$ cat config.mk
export PLATFORM = ihp-sg13g2
export DESIGN_NAME = alu_op_sequencer
export DESIGN_NICKNAME = d
export VERILOG_FILES = /design/src/rtl/alu_op_sequencer.sv
export SDC_FILE = /design/constraint.sdc
export NUM_CORES = 1
export LEC_CHECK = 0
export BUFFER_PORTS_ARGS = -buffer_cell sg13g2_buf_4
export CORE_AREA = 18 18 106 109
export CTS_BUF_LIST = sg13g2_buf_16
export DETAILED_ROUTE_END_ITERATION = 6
export DIE_AREA = 0 0 124 127
export PLACE_DENSITY_LB_ADDON = 0.2
export SLEW_MARGIN = 30
export SYNTH_ARGS = -nofsm -noshare
export SYNTH_HDL_FRONTEND = slang
export SYNTH_SLANG_ARGS = --single-unit
$ cat constraint.sdc
create_clock -name clk -period 1.45 [get_ports clk]
set_input_delay 0.29 -clock clk [delete_from_list [all_inputs] [get_ports clk]]
set_output_delay 0.29 -clock clk [all_outputs]
set_load 0.01 [all_outputs]
$ cat src/rtl/alu_op_sequencer.sv
// Clocked ALU operand sequencer: read operand, dispatch to one functional unit, write back result.
// Optional EXEC watchdog enabled by defining ALU_SEQ_TIMEOUT_EN.
`timescale 1ns/1ps
module alu_op_sequencer #(
   parameter int unsigned          DATA_W    = 8,
   parameter int unsigned          N_UNITS   = 8,
   parameter int unsigned          OP_W      = 3,
   parameter logic [N_UNITS-1:0]   UNIT_MASK = 8'b1011_1111,
   parameter int unsigned          TIMEOUT   = 255
) (
   input  logic                        clk,
   input  logic                        rst_n,
   input  logic                        start,
   input  logic [OP_W-1:0]             opcode,
   input  logic [DATA_W-1:0]           data_in,
   output logic                        rd,
   output logic                        wr,
   output logic [DATA_W-1:0]           data_out,
   output logic                        busy,
   output logic                        done,
   output logic                        error,
   output logic [N_UNITS-1:0]          unit_start,
   output logic [DATA_W-1:0]           unit_data,
   input  logic [N_UNITS-1:0]          unit_done,
   input  logic [N_UNITS*DATA_W-1:0]   unit_result
);

   localparam int unsigned NSLOT = 2 ** OP_W;

   if (TIMEOUT == 0 || NSLOT < N_UNITS) begin : g_bad_params
      $error("alu_op_sequencer: illegal TIMEOUT/OP_W/N_UNITS combination");
   end

   typedef enum logic [2:0] {
      StIdle, StRead, StCapture, StDispatch, StExec, StWrite, StFinish, StFault
   } state_e;

   state_e state_q, state_d;

   logic [OP_W-1:0]   op_q;
   logic [DATA_W-1:0] operand_q;
   logic [DATA_W-1:0] result_q;
   logic              rd_q, wr_q, busy_q, done_q, error_q;
   logic [N_UNITS-1:0] unit_start_q;

   logic [NSLOT-1:0]   mask_ext;
   logic [NSLOT-1:0]   done_ext;
   logic               op_ok;
   logic               unit_hit;
   logic [DATA_W-1:0]  result_sel;
   logic [N_UNITS-1:0] op_onehot;

   // Pad to the full opcode range so out-of-range opcodes index a zero bit.
   assign mask_ext = NSLOT'(UNIT_MASK);
   assign done_ext = NSLOT'(unit_done);
   assign op_ok    = (32'(opcode) < N_UNITS) && mask_ext[opcode];
   assign unit_hit = done_ext[op_q];

   always_comb begin
      result_sel = '0;
      op_onehot  = '0;
      for (int k = 0; k < int'(N_UNITS); k++) begin
         if (op_q == OP_W'(k)) begin
            result_sel   = unit_result[k*DATA_W +: DATA_W];
            op_onehot[k] = 1'b1;
         end
      end
   end

`ifdef ALU_SEQ_TIMEOUT_EN
   localparam int unsigned CNT_W = $clog2(TIMEOUT + 1);

   logic [CNT_W-1:0] cnt_q;
   logic             timed_out;

   // Counts EXEC cycles already spent; zero on the first EXEC cycle.
   always_ff @(posedge clk or negedge rst_n) begin
      if (!rst_n) begin
         cnt_q <= '0;
      end else if (state_q == StExec) begin
         cnt_q <= cnt_q + CNT_W'(1);
      end else begin
         cnt_q <= '0;
      end
   end

   assign timed_out = (cnt_q == CNT_W'(TIMEOUT - 1));
`endif

   always_ff @(posedge clk or negedge rst_n) begin
      if (!rst_n) begin
         state_q <= StIdle;
      end else begin
         state_q <= state_d;
      end
   end

   always_comb begin
      state_d = state_q;
      unique case (state_q)
         StIdle: begin
            if (start) begin
               state_d = op_ok ? StRead : StFault;
            end
         end
         StRead:     state_d = StCapture;
         StCapture:  state_d = StDispatch;
         StDispatch: state_d = StExec;
         StExec: begin
            // A unit_done arriving on the last allowed cycle still completes normally.
            if (unit_hit) begin
               state_d = StWrite;
`ifdef ALU_SEQ_TIMEOUT_EN
            end else if (timed_out) begin
               state_d = StFault;
`endif
            end
         end
         StWrite:  state_d = StFinish;
         StFinish: state_d = StIdle;
         StFault:  state_d = StIdle;
         default:  state_d = StIdle;
      endcase
   end

   // Datapath registers and outputs are flops keyed off the next state.
   always_ff @(posedge clk or negedge rst_n) begin
      if (!rst_n) begin
         op_q         <= '0;
         operand_q    <= '0;
         result_q     <= '0;
         rd_q         <= 1'b0;
         wr_q         <= 1'b0;
         busy_q       <= 1'b0;
         done_q       <= 1'b0;
         error_q      <= 1'b0;
         unit_start_q <= '0;
      end else begin
         if (state_q == StIdle && start) begin
            op_q <= opcode;
         end
         if (state_q == StCapture) begin
            operand_q <= data_in;
         end
         if (state_q == StExec && unit_hit) begin
            result_q <= result_sel;
         end
         rd_q         <= (state_d == StRead);
         wr_q         <= (state_d == StWrite);
         busy_q       <= (state_d != StIdle);
         done_q       <= (state_d == StFinish) || (state_d == StFault);
         error_q      <= (state_d == StFault);
         unit_start_q <= (state_d == StDispatch) ? op_onehot : '0;
      end
   end

   assign rd         = rd_q;
   assign wr         = wr_q;
   assign busy       = busy_q;
   assign done       = done_q;
   assign error      = error_q;
   assign unit_start = unit_start_q;
   assign unit_data  = operand_q;
   assign data_out   = result_q;

endmodule

After elaboration in Yosys (flattened, before gate mapping). Memory sizes are Yosys's and may differ from the RTL's. Cells that the tools add are included.

$lt $le $gt $ge: 2. Eq/ne operators: 19. Muxes and demuxes: 24. Reductions and logical operators: 7.

Operators by type and width (count): $mux 8 (9); $eq 3x3->1 const B (11); $pmux 3 s7 (1); $eq 3x2->1 const B (5); $mux 1 (10); $eq 3x1->1 const B (3); $mux 3 (3); $lt 3x4->1 const B (2); $logic_not 3->1 (2); $bmux 1 s3 (1); $reduce_bool 3->1 (1); $logic_and 1x1->1 (2); $reduce_or 2->1 (1); $logic_or 1x1->1 (1).

Bits in registers: 35. Bits in read-only memories: 8. Bits of input ports: 86. Output and inout bits: 29. Word-level logic and storage cells: 63. Memories: 1.

Memories: (no name shown) (depth 8, width 1, read ports 1, clocked after memory_dff 0, write ports 0, RTL line 56) `assign op_ok = (32'(opcode) < N_UNITS) && mask_ext[opcode];`.

Longest topological paths before layout. Gate-level depths: netlist of the first run.

Depth after elaboration: 9. Gate-level depth with buffers: 7. Mapped depth without buffers: 5.

Worst setup path after synthesis of the first run. OpenSTA, ideal clock, no wires.

Path type: reg2reg. Start: register op_q[0]. End: register result_q[2], in the netlist data_out[2]. Library setup time: 122 ps. Data arrival time: 906 ps. Required time: 1328 ps. Setup slack: 422 ps. Cell stages (with the launch flop): 6. Path buffers: 2. Clock period less this slack: 1028 ps. Cell sequence: dfrbpq_1 buf_2 buf_4 mux4_1 mux2_1 mux2_1.

Longest elaborated chain between the ends: 9. Elaborated cells between the ends (all ways): 19. Those cells by class: 7 x eq/ne; 10 x mux; 2 x reduce/logical.

RTL lines: from (decl) (RTL line 40) `logic [OP_W-1:0] op_q;`; from (signal assigned) (RTL line 140) `op_q <= opcode;`; $logic_not 3->1 (RTL line 63) `if (op_q == OP_W'(k)) begin`; $mux 8 (8 in a row) (RTL line 63); to (signal assigned) (RTL line 146) `result_q <= result_sel;`; to (decl) (RTL line 42) `logic [DATA_W-1:0] result_q;`.

Parallel ways exist; a longest one is shown, timed or not. The select of a mux whose other input is x is not followed. A chain may end at the register's enable or synchronous reset.

Worst setup path in the final report of the first run.
Start: register op_q[1]. End: register result_q[3], in the netlist data_out[3].

The elaborated chain is that of the path after synthesis.

==> results of run 1 <==
==> cells by family (layout without fill, tap and decap cells) <==
| family | Yosys count | count (layout) | share of synthesized area |
|---|---|---|---|
| buf+inv | 15 | 153 | 0.0429 |
| flops | 35 | 35 | 0.495 |
| simple gates | 53 | 53 | 0.141 |
| mux | 42 | 42 | 0.266 |
| compound gates | 18 | 18 | 0.0559 |
==> area by class of cell <==
type,count,area (sq um),area share
repair buffers,136,1830,0.326
flip-flops and latches,35,1710,0.306
inverters,3,16.3,0.00292
multi-input cells,113,1600,0.287
clock inverters,5,27.2,0.00486
clock buffers,9,408,0.0730
==> flip-flops by register name, summed over array words and instances, names as in the netlist <==
signal / count
unit_start: 8
unit_data: 8
busy: 1
data_out: 8
op_q: 3
rd: 1
wr: 1
state_q: 3
error: 1
done: 1
==> cells in the mapped netlist <==
| master | n |
|---|---|
| sg13g2_and2_1 | 2 |
| sg13g2_buf_8 | 1 |
| sg13g2_inv_1 | 3 |
| sg13g2_a22oi_1 | 6 |
| sg13g2_or3_1 | 2 |
| sg13g2_mux2_1 | 34 |
| sg13g2_a221oi_1 | 3 |
| sg13g2_a21o_1 | 1 |
| sg13g2_nor2b_1 | 7 |
| sg13g2_nor4_2 | 1 |
| sg13g2_nor4_1 | 1 |
| sg13g2_nand2b_1 | 6 |
| sg13g2_buf_4 | 2 |
| sg13g2_a21oi_1 | 4 |
| sg13g2_dfrbpq_1 | 35 |
| sg13g2_nand3_1 | 3 |
| sg13g2_mux4_1 | 8 |
| sg13g2_buf_2 | 8 |
| sg13g2_nor3_1 | 5 |
| sg13g2_nand3b_1 | 4 |
| sg13g2_o21ai_1 | 4 |
| sg13g2_nor2_1 | 12 |
| sg13g2_buf_1 | 1 |
| sg13g2_and3_1 | 2 |
| sg13g2_nand2_1 | 8 |
==> worst max-delay path: cells and delay by family, from the launching register on <==
family	cells	cell delay, ns
flip-flops	1	0.23
multiplexers	2	0.30
buffers and inverters	3	0.47
AO/OA/AOI/OAI	2	0.16
==> power by group <==
group	internal, mW	switching, mW
Sequential	1.82	0.165
Clock	0.910	0.345
Combinational	1.17	0.768
==> layout by cell type, fill, tap and decap left out, types with 3 or more instances in the layout <==
| cell type | count |
|---|---|
| sg13g2_nor3_1 | 5 |
| sg13g2_mux2_1 | 34 |
| sg13g2_nand3b_1 | 4 |
| sg13g2_a21oi_1 | 4 |
| sg13g2_a221oi_1 | 3 |
| sg13g2_nand2b_1 | 6 |
| sg13g2_nand3_1 | 3 |
| sg13g2_nand2_1 | 8 |
| sg13g2_a22oi_1 | 6 |
| sg13g2_buf_16 | 9 |
| sg13g2_mux4_1 | 8 |
| sg13g2_dfrbpq_1 | 35 |
| sg13g2_o21ai_1 | 4 |
| sg13g2_nor2b_1 | 7 |
| sg13g2_nor2_1 | 12 |
| sg13g2_buf_1 | 19 |
| sg13g2_inv_1 | 8 |
| sg13g2_buf_4 | 115 |
==> layer usage <==
layer   track usage  vias to the layer above
Metal1            -                      902
Metal2        0.225                      794
Metal3        0.124                       23
Metal4            0                        0
Metal5            0                        -
==> per-stage QoR <==
step | total power [mW] | cell area, sq um
global route | 5.43 | 5600
detailed placement | 3.91 | 5160
CTS | 5.21 | 5600
finish | 5.18 | 5600
floorplan | 3.22 | 3470
global placement | 3.87 | 5160
==> worst max path at each step <==
stage	from	end	slack (ns)	cells past startpoint
floorplan	op_q[0]$_DFFE_PN0P_	data_out[2]$_DFFE_PN0P_	0.42	5
global placement	op_q[1]$_DFFE_PN0P_	data_out[7]$_DFFE_PN0P_	0.24	7
finish	op_q[1]$_DFFE_PN0P_	data_out[3]$_DFFE_PN0P_	0.18	7
global route	op_q[1]$_DFFE_PN0P_	data_out[3]$_DFFE_PN0P_	0.08	7
CTS	op_q[0]$_DFFE_PN0P_	data_out[0]$_DFFE_PN0P_	0.18	5
detailed placement	op_q[1]$_DFFE_PN0P_	data_out[3]$_DFFE_PN0P_	0.19	7
==> Flow_metrics.wiki, run 1 <==
{| class="wikitable"
! Metric !! Value
|-
| Result of the run || finished, final reports clean
|-
| Biggest area contributors in the synthesized netlist || sg13g2_dfrbpq_1, sg13g2_mux2_1, sg13g2_mux4_1
|-
| Register-to-Register Path Depth || 7
|-
| Drt drc || 0
|-
| Post-Route Setup TNS || 0 ns
|-
| Final cell count without fillers || 301
|-
| TritonCTS clock tree || built
|-
| First-pass GRT wire length || 14.1 mm
|-
| Average vias per placed instance || 5.71
|-
| Reg2Reg Setup Slack || 0.18 ns
|-
| Core footprint || 7600 sq um
|-
| Count of input and output buffers || 114
|-
| Class of the most critical hold timing path || register to register
|-
| Tightest hold margin || 0.316 ns
|-
| Total wire length after detailed routing || 9.25 mm
|-
| Place WS || 0.189 ns
|-
| Final core occ || 0.737
|-
| Die height || 127 um
|-
| Routed length per placed instance || 30.7 um
|-
| Final hold vios || 0
|-
| Type of the worst setup path || register to register
|-
| Number of well-tap cells placed || 0
|-
| Congestion Overflow GR || 0
|-
| DRT antenna net count || 0
|-
| R2r startpoint || op_q[1]$_DFFE_PN0P_
|-
| Number of vias after detailed routing || 1719
|-
| Critical path capture point type || register
|-
| Final HPWL DP || 7.46 mm
|-
| Post-synthesis sequential area ratio || 0.495
|-
| Layout cell share with drive strength beyond 1 || 0.422
|-
| Worst Min Path Start || data_out[5]$_DFFE_PN0P_
|-
| Number of library cell types mapped by synthesis || 25
|-
| Slew Viols, Final || 0
|-
| Maximum ir drop on the vdd rail || 21200 uV
|-
| Starting density of the core || 0.457
|-
| Post-route setup slack || 0.178 ns
|-
| Chip Width || 124 um
|-
| Average cell area after synthesis || 21.3 sq um
|-
| Area Growth Syn to Fin || 61.4%
|-
| Total standard cell area after synthesis || 3470 sq um
|-
| Static leakage || 179 nW
|-
| Share of the cycle needed by the critical path after routing || 0.877
|-
| Crit path DAT || 1.31 ns
|-
| Worst-margin pin slew || 0.286 ns
|-
| Relative slew slack || 0.886
|-
| Sum of Metal3 wire segment lengths after detailed routing || 3.97 mm
|-
| Worst hold endpoint || data_out[5]$_DFFE_PN0P_
|-
| Post-route clock skew || 0.00226 ns
|-
| Count of clock tree sinks || 35
|-
| Clock latency of the later-clocked register in the worst-skew pair || 0.16 ns
|-
| Gate count of the mapped netlist || 163
|-
| Post-synthesis sequential element count || 35
|-
| Area share of the leading cell type in the synthesized netlist || 0.495
|-
| IO Count || 115
|-
| Antenna violations before repair || 0
|-
| GPL Wtd Cong || 0.566
|-
| Antenna Diode Count || 0
|-
| Final critical-path required period || 1.27 ns
|-
| First-pass iteration count of the detailed router || 4
|-
| Count of placed standard cells including taps || 287
|-
| Number of max-fanout violations in the final report || 0
|-
| Net count of the mapped netlist || 249
|-
| Synth area leader || sg13g2_dfrbpq_1
|-
| CP max stage cell || sg13g2_dfrbpq_1
|-
| Setup repair after global routing missed its margin || no
|-
| # hold bufs at CTS || 0
|-
| Crit-path most repeated cell || sg13g2_buf_1
|-
| DRT iter0 DRCs || 64
|-
| MaxCap Viol Count || 0
|-
| Critical Path Source Type || register
|-
| CTS H-Tree Depth || 3
|-
| Ordered list of cells on the worst path || buf_1, buf_1, buf_1, mux2_1, a22oi_1, o21ai_1, mux2_1
|-
| Area of the die || 15700 sq um
|-
| Largest net degree at the start of global routing || 9
|-
| Hold path depth || 1
|-
| Highest achievable clock rate || 786 MHz
|-
| Number of gates resized after CTS || 0
|-
| Library cell used as clock root buffer || sg13g2_buf_16
|-
| PD cells || 925 nW/um^2
|-
| Clk pin slew, worst setup/hold paths || 0.02 ns
|-
| Post-CTS setup-driven buffer insertion count || 0
|-
| Number of failing setup endpoints in the final timing report || 0
|-
| Num CTS Buffers || 9
|-
| Clock Path Buffers || 2
|-
| Worst-path fanout max || 8
|-
| Delay of the slowest cell on the worst path || 0.23 ns
|-
| Detailed-routing wirelength on Metal2 || 5.09 mm
|-
| Worst r2r dst || data_out[3]$_DFFE_PN0P_
|-
| Nets || 384
|-
| Via count of the first global-routing pass || 1936
|-
| Yosys warning count || 1
|-
| Top layer in use || Metal4
|-
| Fillcell total || 357
|-
| Standard-cell row count || 23
|-
| Total global-route track usage || 0.0835
|-
| CP required || 1.49 ns
|-
| Total Metal4 wirelength after detailed routing || 194 um
|}
No activity file was read; power rests on OpenSTA's default activity.
==> run 2: changes to the inputs <==
- BUFFER_PORTS_ARGS: -buffer_cell sg13g2_buf_4 -> -buffer_cell sg13g2_buf_2
- CORE_AREA: 18 18 106 109 -> 18 18 125 128
- DIE_AREA: 0 0 124 127 -> 0 0 143 146
- PLACE_DENSITY_LB_ADDON: 0.2 -> unset
==> run 2 against run 1 <==
  * Count of clock-buffer cells in the layout unchanged
  * Final area decreased by 11%
  * Sequential cell count unchanged
  * Global-route usage decreased by 2.4 points
  * Final cell count increased by 0.33%
  * Sequential power about the same
  * Via count decreased by 4.1%
  * Hold slack got worse by 0.0057 ns
  * Clock skew decreased by 0.0014 ns
  * Die area increased by 33%
  * Largest power group unchanged
==> Flow_metrics.wiki, run 2 (synthesis results as in run 1) <==
{| class="wikitable"
! Metric !! Value
|-
| Top library cells by usage in the layout, fill and taps aside || sg13g2_buf_2, sg13g2_dfrbpq_1, sg13g2_mux2_1
|-
| Standard-cell row count || 28
|-
| First-pass iteration count of the detailed router || 4
|-
| DRT antenna net count || 0
|-
| Type of the worst setup path || register to register
|-
| Count of clock tree sinks || 35
|-
| Final HPWL DP || 7.62 mm
|-
| MaxCap Viol Count || 0
|-
| Tightest hold margin || 0.311 ns
|-
| Routed length per placed instance || 29.6 um
|-
| CTS H-Tree Depth || 3
|-
| Count of input and output buffers || 114
|-
| Chip Width || 143 um
|-
| Worst-path fanout max || 7
|-
| Critical Path Source Type || register
|-
| Post-CTS setup-driven buffer insertion count || 0
|-
| Total global-route track usage || 0.0593
|-
| TritonCTS clock tree || built
|-
| CP required || 1.49 ns
|-
| Setup repair after global routing missed its margin || no
|-
| Leading cell type in the layout, fill and taps excluded || sg13g2_buf_2
|-
| Highest achievable clock rate || 796 MHz
|-
| IO Count || 115
|-
| Layout cell share with drive strength beyond 1 || 0.417
|-
| Register-to-Register Path Depth || 7
|-
| Share of the cycle needed by the critical path after routing || 0.867
|-
| Critical path capture point type || register
|-
| Drt drc || 0
|-
| Detailed-routing wirelength on Metal2 || 5.02 mm
|-
| Class of the most critical hold timing path || input pin to register
|-
| # hold bufs at CTS || 0
|-
| Clock latency of the later-clocked register in the worst-skew pair || 0.16 ns
|-
| Number of max-fanout violations in the final report || 0
|-
| Worst r2r dst || data_out[0]$_DFFE_PN0P_
|-
| Num CTS Buffers || 9
|-
| Relative slew slack || 0.903
|-
| R2r startpoint || op_q[1]$_DFFE_PN0P_
|-
| Number of well-tap cells placed || 0
|-
| Number of failing setup endpoints in the final timing report || 0
|-
| Congestion Overflow GR || 0
|-
| Worst setup path end || data_out[0]$_DFFE_PN0P_
|-
| GPL Wtd Cong || 0.585
|-
| Total Metal4 wirelength after detailed routing || 138 um
|-
| Clk pin slew, worst setup/hold paths || 0.02 ns
|-
| Area Growth Syn to Fin || 43.5%
|-
| PD cells || 993 nW/um^2
|-
| Average vias per placed instance || 5.46
|-
| Clock Path Buffers || 2
|-
| Nets || 385
|-
| Launching element of the worst setup path || op_q[1]$_DFFE_PN0P_
|-
| Result of the run || finished, final reports clean
|-
| Maximum ir drop on the vdd rail || 6670 uV
|-
| Area of the die || 20900 sq um
|-
| Via count of the first global-routing pass || 1883
|-
| Starting density of the core || 0.307
|-
| Die height || 146 um
|-
| Largest net degree at the start of global routing || 9
|-
| Core footprint || 11300 sq um
|-
| Count of placed standard cells including taps || 288
|-
| Sum of Metal3 wire segment lengths after detailed routing || 3.79 mm
|-
| Final cell count without fillers || 302
|-
| Post-route clock skew || 0.000909 ns
|-
| Reg2Reg Setup Slack || 0.19 ns
|-
| Post-Route Setup TNS || 0 ns
|-
| Static leakage || 426 nW
|-
| DRT iter0 DRCs || 69
|-
| Worst-margin pin slew || 0.244 ns
|-
| Antenna violations before repair || 0
|-
| Library cell used as clock root buffer || sg13g2_buf_16
|-
| Final hold vios || 0
|-
| First-pass GRT wire length || 13.3 mm
|-
| Final critical-path required period || 1.26 ns
|-
| Total wire length after detailed routing || 8.95 mm
|-
| Antenna Diode Count || 0
|-
| Slew Viols, Final || 0
|-
| Crit path DAT || 1.29 ns
|-
| Number of gates resized after CTS || 0
|-
| Number of vias after detailed routing || 1648
|}
run 2: cell count changes in the layout (fill, tap and decap cells not counted):
cell	delta
sg13g2_buf_4	-115
sg13g2_buf_2	+114
sg13g2_buf_1	+2
run 2: worst min-delay path by stage:
stage / depth (start not counted) / start / endpoint
finish: 2 / opcode[0] / error$_DFF_PN0_
CTS: 2 / opcode[0] / error$_DFF_PN0_
detailed placement: 1 / unit_data[3]$_DFFE_PN0P_ / unit_data[3]$_DFFE_PN0P_
global placement: 1 / unit_data[7]$_DFFE_PN0P_ / unit_data[7]$_DFFE_PN0P_
global route: 2 / data_in[1] / unit_data[1]$_DFFE_PN0P_
floorplan: 2 / op_q[0]$_DFFE_PN0P_ / unit_start[3]$_DFF_PN0_
run 2: final cells by class:
| type | count | area [sq um] |
|---|---|---|
| flip-flops and latches | 35 | 1710 |
| clock buffers | 9 | 408 |
| clock inverters | 5 | 27.2 |
| inverters | 3 | 16.3 |
| repair buffers | 137 | 1200 |
| multi-input cells | 113 | 1600 |
| fillers | 704 | 6300 |
run 2: power by group:
part	internal (mW)	total (mW)	switching (mW)
registers	1.82	1.97	0.149
logic	1.00	1.73	0.728
clock network	0.910	1.25	0.337
total	3.73	4.94	1.21
run 2: per-layer routing:
metal,GRT usage,share of wire
Metal2,0.155,0.56
Metal5,0,0
Metal3,0.0888,0.42
Metal4,0,0.015
run 2: through the flow:
| step | total power, mW | instance area, sq um | setup slack, ns | util |
|---|---|---|---|---|
| final | 4.94 | 4980 | 0.193 | 0.441 |
| after global placement | 3.69 | 4540 | 0.220 | 0.403 |
| after floorplan | 3.22 | 3470 | 0.422 | - |
| after detailed placement | 3.73 | 4540 | 0.184 | 0.403 |
| after global routing | 5.20 | 4980 | 0.0185 | 0.441 |
| after CTS | 5.00 | 4980 | 0.172 | 0.441 |
run 2: critical path, stage by stage, from the launching register on:
cell             delay (ns)
sg13g2_dfrbpq_1        0.23
sg13g2_buf_1           0.20
sg13g2_nand3b_1        0.12
sg13g2_o21ai_1         0.05
sg13g2_nand2_1         0.06
sg13g2_nand3_1         0.09
sg13g2_buf_1           0.18
sg13g2_mux2_1          0.20
==> run 3: changes to the inputs <==
- CORE_AREA: 18 18 125 128 -> 18 18 105 108
- DIE_AREA: 0 0 143 146 -> 0 0 123 126
- PLACE_DENSITY: unset -> 0.81
==> run 3 against run 2 <==
  * Count of clock-buffer cells in the layout stayed put
  * Non-clock buffer count up 2
  * Total power about the same
  * Core utilization is 22 points higher
  * First-iteration DRC count up 87%
  * Sequential cell count unchanged
  * Combinational power is essentially flat
  * Via count up 3.1%
  * Largest power group unchanged
  * Highest routed layer unchanged
==> Flow_metrics.wiki, run 3 (synthesis results as in run 1) <==
{| class="wikitable"
! Metric !! Value
|-
| Result of the run || finished, final reports clean
|-
| First-pass iteration count of the detailed router || 4
|-
| Setup repair after global routing missed its margin || no
|-
| Count of input and output buffers || 114
|-
| Post-route setup slack || 0.196 ns
|-
| Number of gates resized after CTS || 0
|-
| Antenna violations before repair || 0
|-
| Final critical-path required period || 1.25 ns
|-
| Final core occ || 0.665
|-
| Count of clock tree sinks || 35
|-
| Delay of the slowest cell on the worst path || 0.29 ns
|-
| Post-layout power || 4.94 mW
|-
| Congestion Overflow GR || 0
|-
| Worst-path fanout max || 7
|-
| First-pass GRT wire length || 12.8 mm
|-
| Ordered list of cells on the worst path || buf_2, buf_1, mux4_1, mux2_1, mux2_1
|-
| Final HPWL DP || 7.32 mm
|-
| Clock latency of the later-clocked register in the worst-skew pair || 0.16 ns
|-
| CP max stage cell || sg13g2_mux4_1
|-
| Detailed-routing wirelength on Metal2 || 5.47 mm
|-
| Post-CTS setup-driven buffer insertion count || 0
|-
| Number of failing setup endpoints in the final timing report || 0
|-
| IO Count || 115
|-
| Starting density of the core || 0.462
|-
| GPL Wtd Cong || 0.533
|-
| Clk pin slew, worst setup/hold paths || 0.02 ns
|-
| PD cells || 989 nW/um^2
|-
| Type of the worst setup path || register to register
|-
| Share of the cycle needed by the critical path after routing || 0.865
|-
| Drt drc || 0
|-
| Total global-route track usage || 0.0762
|-
| DRT iter0 DRCs || 129
|-
| Area of the die || 15500 sq um
|-
| Maximum ir drop on the vdd rail || 13500 uV
|-
| Place WS || 0.198 ns
|-
| Number of well-tap cells placed || 0
|-
| Antenna Diode Count || 0
|-
| Buffers and inverters on the worst path || 2
|-
| # hold bufs at CTS || 0
|-
| Tightest hold margin || 0.314 ns
|-
| Nets || 387
|-
| Post-route clock skew || 0.00196 ns
|-
| Top library cells by usage in the layout, fill and taps aside || sg13g2_buf_2, sg13g2_dfrbpq_1, sg13g2_mux2_1
|-
| CP required || 1.49 ns
|-
| Area Growth Syn to Fin || 44.0%
|-
| Number of max-fanout violations in the final report || 0
|-
| Class of the most critical hold timing path || register to register
|-
| Crit path DAT || 1.29 ns
|-
| Leading cell type in the layout, fill and taps excluded || sg13g2_buf_2
|-
| CTS H-Tree Depth || 3
|-
| Clock Path Buffers || 2
|-
| Fillcell total || 382
|-
| Largest net degree at the start of global routing || 9
|-
| Slew Viols, Final || 0
|-
| Worst-margin pin slew || 0.271 ns
|-
| Post-Route Setup TNS || 0 ns
|-
| Largest delay contributor family on the critical path || multiplexers
|-
| Relative slew slack || 0.892
|-
| Routed length per placed instance || 28.3 um
|-
| DRT antenna net count || 0
|-
| Sum of Metal3 wire segment lengths after detailed routing || 2.93 mm
|-
| Layout cell share with drive strength beyond 1 || 0.421
|-
| Highest achievable clock rate || 797 MHz
|-
| Critical path capture point type || register
|-
| Core footprint || 7510 sq um
|-
| Number of vias after detailed routing || 1699
|-
| Total wire length after detailed routing || 8.59 mm
|-
| Num CTS Buffers || 9
|-
| Static leakage || 195 nW
|-
| Library cell used as clock root buffer || sg13g2_buf_16
|-
| Via count of the first global-routing pass || 1791
|-
| Final hold vios || 0
|-
| Chip Width || 123 um
|-
| TritonCTS clock tree || built
|-
| Die height || 126 um
|-
| MaxCap Viol Count || 0
|-
| Crit-path most repeated cell || sg13g2_mux2_1
|-
| Critical Path Source Type || register
|-
| Average vias per placed instance || 5.59
|-
| Total Metal4 wirelength after detailed routing || 181 um
|-
| Standard-cell row count || 23
|}
## run 3: cell types whose count changed in the layout (fill, tap and decap cells not counted), sizes merged
cell and change:
buf +2
## run 3: worst paths after layout
| kind | depth (start not counted) | endpoint | from | slack, ns |
|---|---|---|---|---|
| hold / removal | 1 | unit_data[0]$_DFFE_PN0P_ | unit_data[0]$_DFFE_PN0P_ | 0.31 |
| min in group asynchronous | 1 | state_q[1]$_DFF_PN0_ | rst_n | 0.36 |
| max in group asynchronous | 2 | op_q[1]$_DFFE_PN0P_ | rst_n | 0.80 |
| setup / recovery | 5 | data_out[6]$_DFFE_PN0P_ | op_q[1]$_DFFE_PN0P_ | 0.20 |
| hold reg to reg | 1 | unit_data[0]$_DFFE_PN0P_ | unit_data[0]$_DFFE_PN0P_ | 0.31 |
| setup reg to reg | 5 | data_out[6]$_DFFE_PN0P_ | op_q[1]$_DFFE_PN0P_ | 0.20 |
## run 3: cell type report
class	count	area (sq um)	area share
repair buffers	139	1220	0.245
clock inverters	5	27.2	0.00545
inverters	3	16.3	0.00327
multi-input cells	113	1600	0.321
flip-flops and latches	35	1710	0.343
clock buffers	9	408	0.0818
## run 3: per-layer routing
layer   share of wire  global-route usage  vias up
Metal4          0.021             0.00185        0
Metal3           0.34              0.0915       24
Metal1              -                   -      910
Metal2           0.64               0.232      765
Metal5              0                   0        -
## run 3: power breakdown
part           internal, mW  switching (mW)
clock                 0.910           0.325
combinational          1.01           0.729
sequential             1.82           0.147
## run 3: stage by stage
step,instance area (sq um),cells
finish,4990,304
global route,4990,304
CTS,4990,304
detailed placement,4560,290
global placement,4560,290
floorplan,3470,163
